## config.mk

```make
export PLATFORM = asap7
export DESIGN_NAME = hsv_core_commit
export DESIGN_NICKNAME = d
export VERILOG_FILES = /design/src/rtl/hsv_core_pkg.sv /design/src/rtl/hsv_core_commit_fifo.sv /design/src/rtl/hsv_core_commit.sv
export SDC_FILE = /design/constraint.sdc
export NUM_CORES = 1
export LEC_CHECK = 0
export ABC_AREA = 1
export BUFFER_PORTS_ARGS = -buffer_cell BUFx2_ASAP7_75t_R
export CORE_MARGIN = 1
export CORE_UTILIZATION = 60
export CORNER = BC
export CTS_BUF_LIST = BUFx4_ASAP7_75t_R
export CTS_CLUSTER_DIAMETER = 5
export DETAILED_ROUTE_END_ITERATION = 6
export PLACE_DENSITY_LB_ADDON = 0.2
export SLEW_MARGIN = 20
export SYNTH_ARGS = -nofsm -noshare
export SYNTH_HDL_FRONTEND = slang
export SYNTH_SLANG_ARGS = --single-unit
```

## constraint.sdc

```tcl
# times in ps, capacitances in fF
create_clock -name clk_core -period 515 [get_ports clk_core]
set_clock_uncertainty 15 [all_clocks]
set_input_delay 51.5 -clock clk_core [delete_from_list [all_inputs] [get_ports clk_core]]
set_output_delay 51.5 -clock clk_core [all_outputs]
set_load 10 [all_outputs]
```

## src/rtl/hsv_core_pkg.sv

```systemverilog
// Shared hsv_core types: execute->commit payload, register addresses and
// the commit queue entry.
package hsv_core_pkg;

  typedef logic [31:0] word;

  typedef struct packed {
    word pc;
    word result;
  } commit_data_t;

  typedef logic [4:0] reg_addr;

  typedef struct packed {
    commit_data_t data;
    reg_addr      rd;
    logic         rd_write;
  } commit_entry_t;

  localparam int unsigned COMMIT_DEPTH = 2;
  localparam logic [1:0]  COMMIT_FULL  = 2'd2;
  localparam reg_addr     REG_ZERO     = 5'd0;

  // x0 is hardwired to zero, so a write to it is never issued.
  function automatic logic writes_rf(input commit_entry_t entry);
    return entry.rd_write && (entry.rd != REG_ZERO);
  endfunction

endpackage

```

## src/rtl/hsv_core_commit_fifo.sv

```systemverilog
// Two-entry in-order queue of commit entries with push/pop/flush controls.
module hsv_core_commit_fifo
  import hsv_core_pkg::*;
(
  input  logic          clk,
  input  logic          rst,
  input  logic          flush,
  input  logic          push,
  input  commit_entry_t push_entry,
  input  logic          pop,
  output logic [1:0]    count,
  output commit_entry_t head
);

  commit_entry_t mem_r [COMMIT_DEPTH];
  logic          rd_ptr_r;
  logic          wr_ptr_r;
  logic [1:0]    count_r;

  // Entry storage; occupancy tracking makes stale slots harmless, so no reset.
  always_ff @(posedge clk) begin
    if (push) begin
      mem_r[wr_ptr_r] <= push_entry;
    end
  end

  // Pointers and occupancy; flush and reset both empty the queue.
  always_ff @(posedge clk) begin
    if (rst || flush) begin
      rd_ptr_r <= 1'b0;
      wr_ptr_r <= 1'b0;
      count_r  <= 2'd0;
    end else begin
      if (push) begin
        wr_ptr_r <= ~wr_ptr_r;
      end
      if (pop) begin
        rd_ptr_r <= ~rd_ptr_r;
      end
      case ({push, pop})
        2'b10:   count_r <= count_r + 2'd1;
        2'b01:   count_r <= count_r - 2'd1;
        default: count_r <= count_r;
      endcase
    end
  end

  // Head and occupancy are straight views of the registered state.
  always_comb begin
    count = count_r;
    head  = mem_r[rd_ptr_r];
  end

endmodule

```

## src/rtl/hsv_core_commit.sv

```systemverilog
// Commit stage: buffers execute results and retires them in order, driving
// the register-file write port, retired pc and the instret counter.
module hsv_core_commit
  import hsv_core_pkg::*;
#(
  parameter int unsigned INSTRET_WIDTH = 64
) (
  input  logic                     clk_core,
  input  logic                     rst_core,
  input  logic                     flush,
  input  logic                     stall,
  input  logic                     in_valid,
  output logic                     in_ready,
  input  commit_data_t             in_data,
  input  logic [4:0]               in_rd,
  input  logic                     in_rd_write,
  output logic                     rf_wr_en,
  output logic [4:0]               rf_wr_addr,
  output logic [31:0]              rf_wr_data,
  output logic                     retire_valid,
  output logic [31:0]              retire_pc,
  output logic [INSTRET_WIDTH-1:0] instret
);

  logic [1:0]    count_s;
  commit_entry_t head_s;
  commit_entry_t push_entry_s;
  logic          push_s;
  logic          pop_s;

  // Handshake and retire decisions; no bypass at full, flush beats everything.
  always_comb begin
    in_ready              = (count_s != COMMIT_FULL) && !flush && !rst_core;
    push_s                = in_valid && in_ready;
    pop_s                 = (count_s != 2'd0) && !stall && !flush;
    push_entry_s.data     = in_data;
    push_entry_s.rd       = in_rd;
    push_entry_s.rd_write = in_rd_write;
  end

  hsv_core_commit_fifo u_fifo (
    .clk        (clk_core),
    .rst        (rst_core),
    .flush      (flush),
    .push       (push_s),
    .push_entry (push_entry_s),
    .pop        (pop_s),
    .count      (count_s),
    .head       (head_s)
  );

  // Retire output registers; address, data and pc hold between retires.
  always_ff @(posedge clk_core) begin
    if (rst_core) begin
      retire_valid <= 1'b0;
      retire_pc    <= 32'd0;
      rf_wr_en     <= 1'b0;
      rf_wr_addr   <= 5'd0;
      rf_wr_data   <= 32'd0;
      instret      <= '0;
    end else if (pop_s) begin
      retire_valid <= 1'b1;
      retire_pc    <= head_s.data.pc;
      rf_wr_en     <= writes_rf(head_s);
      rf_wr_addr   <= head_s.rd;
      rf_wr_data   <= head_s.data.result;
      instret      <= instret + INSTRET_WIDTH'(1'b1);
    end else begin
      retire_valid <= 1'b0;
      rf_wr_en     <= 1'b0;
    end
  end

endmodule

```

==> impl_metrics.yaml, run 1 <==
synthesis:
  synth_cell_types: 26
  ys.warnings.count: 1
  synthesis.area_um2: 187
  syn_nets: 1576
  synth_commonest_cells: "DFFHQNx1, NOR2x1, AO21x1, INVx1, NAND2x1"
  async_reset_ff_frac: 0
  synth_top_area_frac: 0.436
  yosys_register_bits: 280
  syn-mean-instance-area_um2: 0.125
  synth.yosys.seq_area_share: 0.436
  ys.flop_type: "DFFHQNx1"
  yosys.area.top_type: "DFFHQNx1"
  syn_inst: 1501
  netlist_top_cells_area: "DFFHQNx1, NOR2x1, AO21x1, NAND2x1, OA21x2"
layout:
  design_area_um2: 225
  fillers: 1536
  layout-drive-gt1-share: 0.383
  diodes: 0
  nNetsFinal: 1976
  area_delta_synth_final_pct: 20.3
  instances_no_fill: 2067
  multi_input_area_um2: 92.6
  register_area_um2: 81.6
route:
  first_pass_iters: 4
  dr.first_iter.drc_count: 282
  wl_per_cell_um: 1.88
  route.detailed.drc: 0
  vias: 13796
  wirelength_um: 3890
  antenna_violating_nets_post_route: 0
  vias_per_cell: 6.67
clock_tree:
  cts_tree: "built"
  htreeDepth: 2
  clk_pin_slew_ps: 14
  ctsRootBufferMaster: "BUFx4"
  cts_made_buffers: 48
  cts_buffer_depth: 3
  clk_latency_ps: 72
  postCtsSetupRepairBufs: 0
  cts.sinks: 280
timing:
  slew_viol_final: 0
  fin_crit_ps: 346
  max-slew-margin-rel: 0.214
  setup_viol: 0
  fin_setup_tns_ps: 0
  grt_setup_unrepaired: "false"
  fmax_ghz: 2.89
  finalHoldViolCount: 0
  finalWorstSetupSlack_ps: 169
  worst_slew_pin_slew_ps: 251
  fin_crit_sh: 0.671
setup_path:
  cpPeakStageDelay_ps: 63
  critPathBufInv: 2
  start_kind: "flip-flop"
  path_cells: "NAND2x1 > NAND2x2 > INVx3 > BUFx3 > NAND2x1 > OA211x2"
  endpoint: "retire_pc[22]"
  crit_type: "flip-flop to flip-flop"
  critPathSlowestCell: "NAND2x2"
  end_kind: "flip-flop"
  crit_top_cell: "NAND2x1"
  crit_arrival_ps: 392
  worst-path-max-fanout: 43
  r2r_end: "retire_pc[22]"
  critPathLaunch: "u_fifo.count[0]"
  regToRegSetupSlack_ps: 169
  crit_cells: 6
  cp_top_family: "buffers and inverters"
  reg2reg_depth: 6
  reg2reg_from: "u_fifo.count[0]"
  crit_required_ps: 562
floorplanning:
  rows: 65
  initial_core_util: 0.606
  die_h_um: 19.7
  die_x_um: 19.7
  core_area_um2: 309
  dieArea_um2: 387
  io_pins: 211
global_route:
  grt_pass1_vias: 12805
  grt_max_degree: 72
  grt_pass1_wl_um: 6050
  grt_overflow: 0
  gr-usage-all-layers: 0.118
placement:
  dp.cells: 1781
  hpwl_um: 2590
  port_buffers: 210
  gp_congestion: 0.543
  detailedPlace.worstSlack_ps: 170
  dpl_cell_area_um2: 202
run:
  max-cap-violations: 0
min_path:
  hold_path_class: "primary input to flip-flop"
  worstHoldStart: "in_data[47]"
status:
  status: "completed"
power_and_ir_drop:
  power_mw: 1.98
  p_leak_nw: 137
  worst_ir_drop_vdd_v: 0.00238
  p_per_area_nw_per_um2: 8790
[stage by stage]
stage	util	hold WS [ps]
final	0.729	3.05
after global placement	0.655	21.1
after floorplan	-	20.1
after global routing	0.729	-0.173
after detailed placement	0.655	21.4
after CTS	0.717	0.0423
[registers in the layout, indices dropped and copies added, names as in the netlist, named ones only]
register,count
rf_wr_addr,5
u_fifo.rd_ptr_r,1
retire_valid,1
u_fifo.count,2
rf_wr_en,1
rf_wr_data,32
instret,64
retire_pc,32
u_fifo.mem_r,140
u_fifo.wr_ptr_r,1
[metal layers]
metal / vias up / GRT usage / wire length [um]
M5: 0 / 0.0282 / 140
M6: 0 / 0 / 0
M4: 156 / 0.0331 / 409
M3: 776 / 0.245 / 1900
M2: 7279 / 0.267 / 1450
M7: - / 0 / 0
M1: 5585 / - / -
[cell type report]
class                           instances  share of cell area
Timing Repair Buffer                  426               0.140
Clock buffer                           71              0.0322
Inverter                              168              0.0332
Sequential cell                       280               0.363
Tap cell                              130              0.0168
Multi-Input combinational cell        977               0.411
Clock inverter                         15             0.00408
[worst min-delay path: cells and delay by family]
kind,cells,cell delay [ps]
AOI/OAI and AO/OA,1,15
buffers and inverters,3,35
[cells in the final DEF (no fill, tap or decap), types with 8 or more instances in the layout]
cell / Yosys / layout
NAND3x1: 13 / 13
AND2x2: 22 / 22
AO21x1: 189 / 189
DFFHQNx1: 280 / 280
NOR2x1: 280 / 278
AOI21x1: 55 / 55
OA211x2: 36 / 36
BUFx3: 5 / 12
OAI21x1: 22 / 22
AND3x1: 38 / 38
OA21x2: 81 / 81
NOR2x2: 6 / 8
INVx1: 165 / 162
NAND2x1: 145 / 145
OR2x2: 69 / 69
BUFx2: 71 / 410
INVx2: 2 / 17
BUFx4: 0 / 71
[worst min-delay path by stage]
stage,end,cells after the start
floorplan,rf_wr_addr[4],1
global placement,rf_wr_addr[4],1
detailed placement,rf_wr_addr[4],1
CTS,u_fifo.mem_r[0][43],4
global route,u_fifo.mem_r[1][65],4
finish,u_fifo.mem_r[1][53],4
[repair_timing]
action | CTS | global route
hold buffers | 150 | 50
resized for setup | 0 | 0
hold endpoints to repair | 141 | 86
[kinds of logic (layout without fill, tap and decap cells)]
logic type | count (synthesis) | after routing | share of synthesized area
xor gates and xnor gates | 2 | 2 | 0.00171
AOI/OAI and AO/OA | 386 | 386 | 0.206
and+or+nand+nor | 589 | 589 | 0.286
buffers and inverters | 244 | 680 | 0.0696
DFF | 280 | 280 | 0.436
[power by group]
part / total (mW) / switching, mW / internal [mW] / leakage, nW
Sequential: 1.02 / 0.0598 / 0.961 / 43.5
Clock: 0.641 / 0.307 / 0.334 / 5.94
Combinational: 0.316 / 0.131 / 0.185 / 87.6
Total: 1.98 / 0.498 / 1.48 / 137
No activity file was read; power rests on OpenSTA's default activity.
==> run 2, diff against run 1 <==
Settings changed: ABC_AREA 1 to 0, CORE_UTILIZATION 60 to 59.
Clock period 515 ps to 350 ps, I/O delays scaled along.
==> run 2 against run 1 <==
Effect of this change: largest power group unchanged; combinational power rose by 31%; critical endpoint is now instret[51]; final area fell by 1.9%; count of clock-buffer cells in the layout down 1; global-route usage rose by 1.0 points; sequential power grew 45%; cell count decreased by 5.6%; register-to-register slack got worse by 110 ps; sequential cell count is the same; via count is 0.14% lower; clock power is 43% higher; critical path depth decreased by 1; wire length is 2.7% higher.
==> impl_metrics.yaml, run 2 <==
status:
  status: "completed"
placement:
  port_buffers: 210
  dp.cells: 1515
  hpwl_um: 2200
  detailedPlace.worstSlack_ps: 61.5
  gp_congestion: 0.525
  dpl_cell_area_um2: 187
clock_tree:
  cts_repair_resize_count: 0
  cts_tree: "built"
  clk_pin_slew_ps: 14
  postCtsSetupRepairBufs: 0
  ctsRootBufferMaster: "BUFx4"
  htreeDepth: 2
  cts_made_buffers: 47
  clk_latency_ps: 71
  postCtsHoldBufs: 321
  cts_buffer_depth: 3
  cts.sinks: 280
floorplanning:
  core_area_um2: 290
  rows: 63
  die_x_um: 19.1
  die_h_um: 19.1
  dieArea_um2: 365
  io_pins: 211
  initial_core_util: 0.595
route:
  first_pass_iters: 4
  routed-wl-m3_um: 2030
  route.detailed.drc: 0
  vias: 13776
  wl_per_cell_um: 2.05
  dr.first_iter.drc_count: 377
  dr_wl_m4_um: 444
  antenna_violating_nets_post_route: 0
  wirelength_um: 4000
  wl_m2_um: 1390
  vias_per_cell: 7.06
run:
  max-cap-violations: 0
min_path:
  hold_path_class: "primary input to flip-flop"
  worstHoldStart: "in_rd_write"
  hold_depth: 5
global_route:
  gr-usage-all-layers: 0.128
  grt_pass1_vias: 12928
  grt_overflow: 0
  grt_pass1_wl_um: 6230
  grt_max_degree: 93
setup_path:
  reg2reg_from: "instret[10]"
  end_kind: "flip-flop"
  crit_arrival_ps: 340
  worst-path-max-fanout: 11
  reg2reg_depth: 5
  critPathSlowestCell: "OR4x1"
  crit_type: "flip-flop to flip-flop"
  cpPeakStageDelay_ps: 60
  path_cells: "OR5x1 > OR4x1 > OR4x1 > OR4x1 > OA211x2"
  critPathLaunch: "instret[10]"
  start_kind: "flip-flop"
  regToRegSetupSlack_ps: 62
  crit_top_cell: "OR4x1"
  crit_required_ps: 402
layout:
  design_area_um2: 221
  diodes: 0
  area_delta_synth_final_pct: 28.0
  largest_register_ffs: 140
  nNetsFinal: 1871
  regMostFlops: "u_fifo.mem_r"
  final_common_cell: "BUFx2"
  top_regs: "u_fifo.mem_r (140), instret (64)"
  fillers: 1272
  final_core_util: 0.761
  layout-drive-gt1-share: 0.478
  final_cell_mix: "BUFx2, DFFHQNx1, NOR2x1"
  instances_no_fill: 1951
timing:
  fin_crit_ps: 288
  holdWs_ps: 3.63
  finalWorstSetupSlack_ps: 62.5
  setup_viol: 0
  max-slew-margin-rel: 0.438
  fin_crit_sh: 0.821
  fmax_ghz: 3.48
  finalHoldViolCount: 0
  fin_setup_tns_ps: 0
  worst_slew_pin_slew_ps: 180
  slew_viol_final: 0
  grt_setup_unrepaired: "false"
synthesis:
  ys.flop_type: "DFFHQNx1"
  netlist_top_cells_area: "DFFHQNx1, AOI211x1, NOR2x1, AO21x1, OA211x2"
  synthesis.area_um2: 173
  syn-mean-instance-area_um2: 0.138
  synth_cell_types: 31
  synth_most_common_cell: "DFFHQNx1"
  syn_inst: 1247
  async_reset_ff_frac: 0
  synth_top_area_frac: 0.473
  yosys_register_bits: 280
  yosys.area.top_type: "DFFHQNx1"
  syn_nets: 1322
  ys.warnings.count: 1
  synth_commonest_cells: "DFFHQNx1, NOR2x1, INVx1, AO21x1, OA211x2"
  synth.yosys.seq_area_share: 0.473
power_and_ir_drop:
  p_leak_nw: 135
  p_per_area_nw_per_um2: 12700
  power_mw: 2.81
  worst_ir_drop_vdd_v: 0.00578
## run 2: cell count changes after synthesis, sizes merged, moves of 53 or more
cell    before  now
AOI211       2   86
NAND2      151   11
OA211       36   89
OA21        81    9
NOR2       286  152
AOI21       55    1
## run 2: layout make-up
type	count	area (um2)	area share
clock inverters	8	0.481	0.00218
inverters	150	6.58	0.0298
well taps	126	3.67	0.0166
multi-input cells	733	78.2	0.354
clock buffers	70	7.14	0.0323
repair buffers	584	43.2	0.195
flip-flops and latches	280	81.6	0.370
## run 2: worst max-delay path: cells and delay by family, from the launching register on
family | cells | cell delay [ps]
AOI/OAI and AO/OA | 1 | 28
DFF | 1 | 51
and+or+nand+nor | 4 | 183
## run 2: cell families after synthesis
logic type,count (synthesis),synth area share
buffers and inverters,234,0.0745
flip-flops,280,0.473
AO/OA/AOI/OAI,347,0.244
AND/OR/NAND/NOR,381,0.204
XOR/XNOR,5,0.00465
## run 2: path summary, 6_finish.rpt
path | end
min reg2reg | retire_pc[8]
max | instret[51]
min | u_fifo.mem_r[1][0]
max reg2reg | instret[51]
## run 2: power breakdown
part	switching [mW]	internal (mW)	leakage, nW
Sequential	0.0851	1.39	43.6
Clock	0.440	0.478	5.60
Combinational	0.162	0.251	85.6
Total	0.687	2.12	135
## run 2: metal layers
layer  track usage  vias up  part of all wire
M7               0        -                 0
M6               0        0                 0
M5          0.0283        0             0.033
M4          0.0349      180              0.11
M3           0.275      973              0.51
M2           0.281     7256              0.35
M1               -     5367                 -
==> run 3, diff against run 2 <==
Settings changed: CORE_UTILIZATION 59 to 53.
Clock period 350 ps to 260 ps, I/O delays scaled along.
==> run 3 against run 2 <==
Effect of this change: the flow now finishes with violations (negative setup slack); count of clock-buffer cells in the layout rose by 2; sequential cell count did not move; combinational power rose by 40%; register-to-register slack got worse by 67 ps; final area rose by 4.3%; worst setup slack got worse by 67 ps; cell count rose by 6.1%; critical path depth rose by 2; first-iteration DRC count fell by 19%; largest cell class unchanged; highest routed layer unchanged.
==> impl_metrics.yaml, run 3 (synthesis results as in run 2) <==
status:
  status: "complete, but fails checks"
  violations: "negative setup slack"
layout:
  top_regs: "u_fifo.mem_r (140), instret (64)"
  area_delta_synth_final_pct: 33.5
  diodes: 0
  final_cell_mix: "BUFx2, DFFHQNx1, NOR2x1"
  fillers: 1431
  final_common_cell: "BUFx2"
  multi_input_area_um2: 78.2
  largest_register_ffs: 140
  register_area_um2: 81.6
  layout-drive-gt1-share: 0.508
  regMostFlops: "u_fifo.mem_r"
  nNetsFinal: 1980
setup_path:
  critPathSlowestCell: "DFFHQNx1"
  reg2reg_depth: 7
  path_cells: "INVx1 > OA211x2 > AND2x4 > BUFx6f > NOR2x1 > AO21x1 > BUFx2"
  crit_cells: 7
  crit_arrival_ps: 316
  cpPeakStageDelay_ps: 46
  crit_required_ps: 312
  worst-path-max-fanout: 57
  end_kind: "flip-flop"
  crit_type: "flip-flop to flip-flop"
  critPathLaunch: "u_fifo.count[0]"
  endpoint: "u_fifo.mem_r[1][11]"
  reg2reg_from: "u_fifo.count[0]"
  regToRegSetupSlack_ps: -4
  critPathBufInv: 3
  r2r_end: "u_fifo.mem_r[1][11]"
  start_kind: "flip-flop"
  cp_top_family: "buffers and inverters"
power_and_ir_drop:
  power_mw: 3.83
  p_per_area_nw_per_um2: 16600
  worst_ir_drop_vdd_v: 0.00475
  p_leak_nw: 145
floorplanning:
  rows: 66
  io_pins: 211
  die_h_um: 20.0
  dieArea_um2: 402
  die_x_um: 20.0
  initial_core_util: 0.539
  core_area_um2: 320
placement:
  detailedPlace.worstSlack_ps: 13.6
  port_buffers: 210
  gp_congestion: 0.570
  hpwl_um: 2410
timing:
  max-slew-margin-rel: 0.504
  fmax_ghz: 3.79
  worst_slew_pin_slew_ps: 159
  holdWs_ps: 3.94
  finalWorstSetupSlack_ps: -4.12
  fin_crit_ps: 264
  setup_viol: 3
  finalHoldViolCount: 0
  grt_setup_unrepaired: "false"
  fin_crit_sh: 1.02
  slew_viol_final: 0
clock_tree:
  cts_made_buffers: 48
  cts.sinks: 280
  clk_pin_slew_ps: 13
  cts_buffer_depth: 3
  clk_latency_ps: 73
  postCtsHoldBufs: 333
  postCtsSetupRepairBufs: 0
  ctsRootBufferMaster: "BUFx4"
  htreeDepth: 2
  cts_tree: "built"
  cts_repair_resize_count: 0
global_route:
  grt_pass1_wl_um: 6580
  gr-usage-all-layers: 0.123
  grt_max_degree: 72
  grt_pass1_vias: 13291
  grt_overflow: 0
route:
  wirelength_um: 4320
  wl_per_cell_um: 2.09
  dr.first_iter.drc_count: 307
  route.detailed.drc: 0
  vias_per_cell: 6.87
  first_pass_iters: 4
  antenna_violating_nets_post_route: 0
  vias: 14229
min_path:
  worstHoldStart: "in_data[56]"
  hold_path_class: "primary input to flip-flop"
run:
  max-cap-violations: 0
[run 3: changes by cell type in the layout (fill, tap and decap cells not counted), sizes merged]
cell / previous run / this run
BUF: 654 / 764
INV: 158 / 161
[run 3: worst min-delay path, cell delays in order]
cell and delay, ps:
BUFx2 11, BUFx2 12, BUFx2 12, BUFx2 12
BUFx2 13, AO21x1 14
[run 3: area by class of cell]
type | count | share of cell area
sequential | 280 | 0.354
multi-input combinational | 733 | 0.339
timing repair buffer | 692 | 0.226
clock buffer | 72 | 0.0319
inverter | 150 | 0.0285
tap | 132 | 0.0167
clock inverter | 11 | 0.00278
[run 3: how the worst min path moves through the flow]
| stage | slack, ps | to | depth (start not counted) |
|---|---|---|---|
| final | 4 | u_fifo.mem_r[1][62] | 6 |
| after global routing | 0.3 | u_fifo.mem_r[1][62] | 6 |
| after CTS | -47 | u_fifo.mem_r[0][66] | 2 |
| after detailed placement | 25 | rf_wr_data[24] | 1 |
| after global placement | 25 | retire_pc[31] | 1 |
| after floorplan | 15 | u_fifo.mem_r[0][69] | 1 |
[run 3: routing by layer]
metal / routed length, um / GRT usage
M7: 0 / 0
M6: 0 / 0
M4: 460 / 0.0303
M5: 158 / 0.0347
M3: 2190 / 0.258
M2: 1500 / 0.274
[run 3: where the power goes]
part           switching (mW)  internal (mW)  total [mW]
Sequential              0.114           1.87        1.99
Combinational           0.224          0.355       0.579
Clock                   0.599          0.664        1.26
Total                   0.937           2.89        3.83
[run 3: stage by stage]
stage,setup TNS (ps),std cells,cell area [um2],utilization
6_report,-4.41,2070,230,0.719
5_1_grt,0,2070,230,0.719
4_1_cts,0,1987,224,0.700
3_5_place_dp,0,1571,192,0.599
3_3_place_gp,0,1571,192,0.599
2_1_floorplan,0,1247,173,-
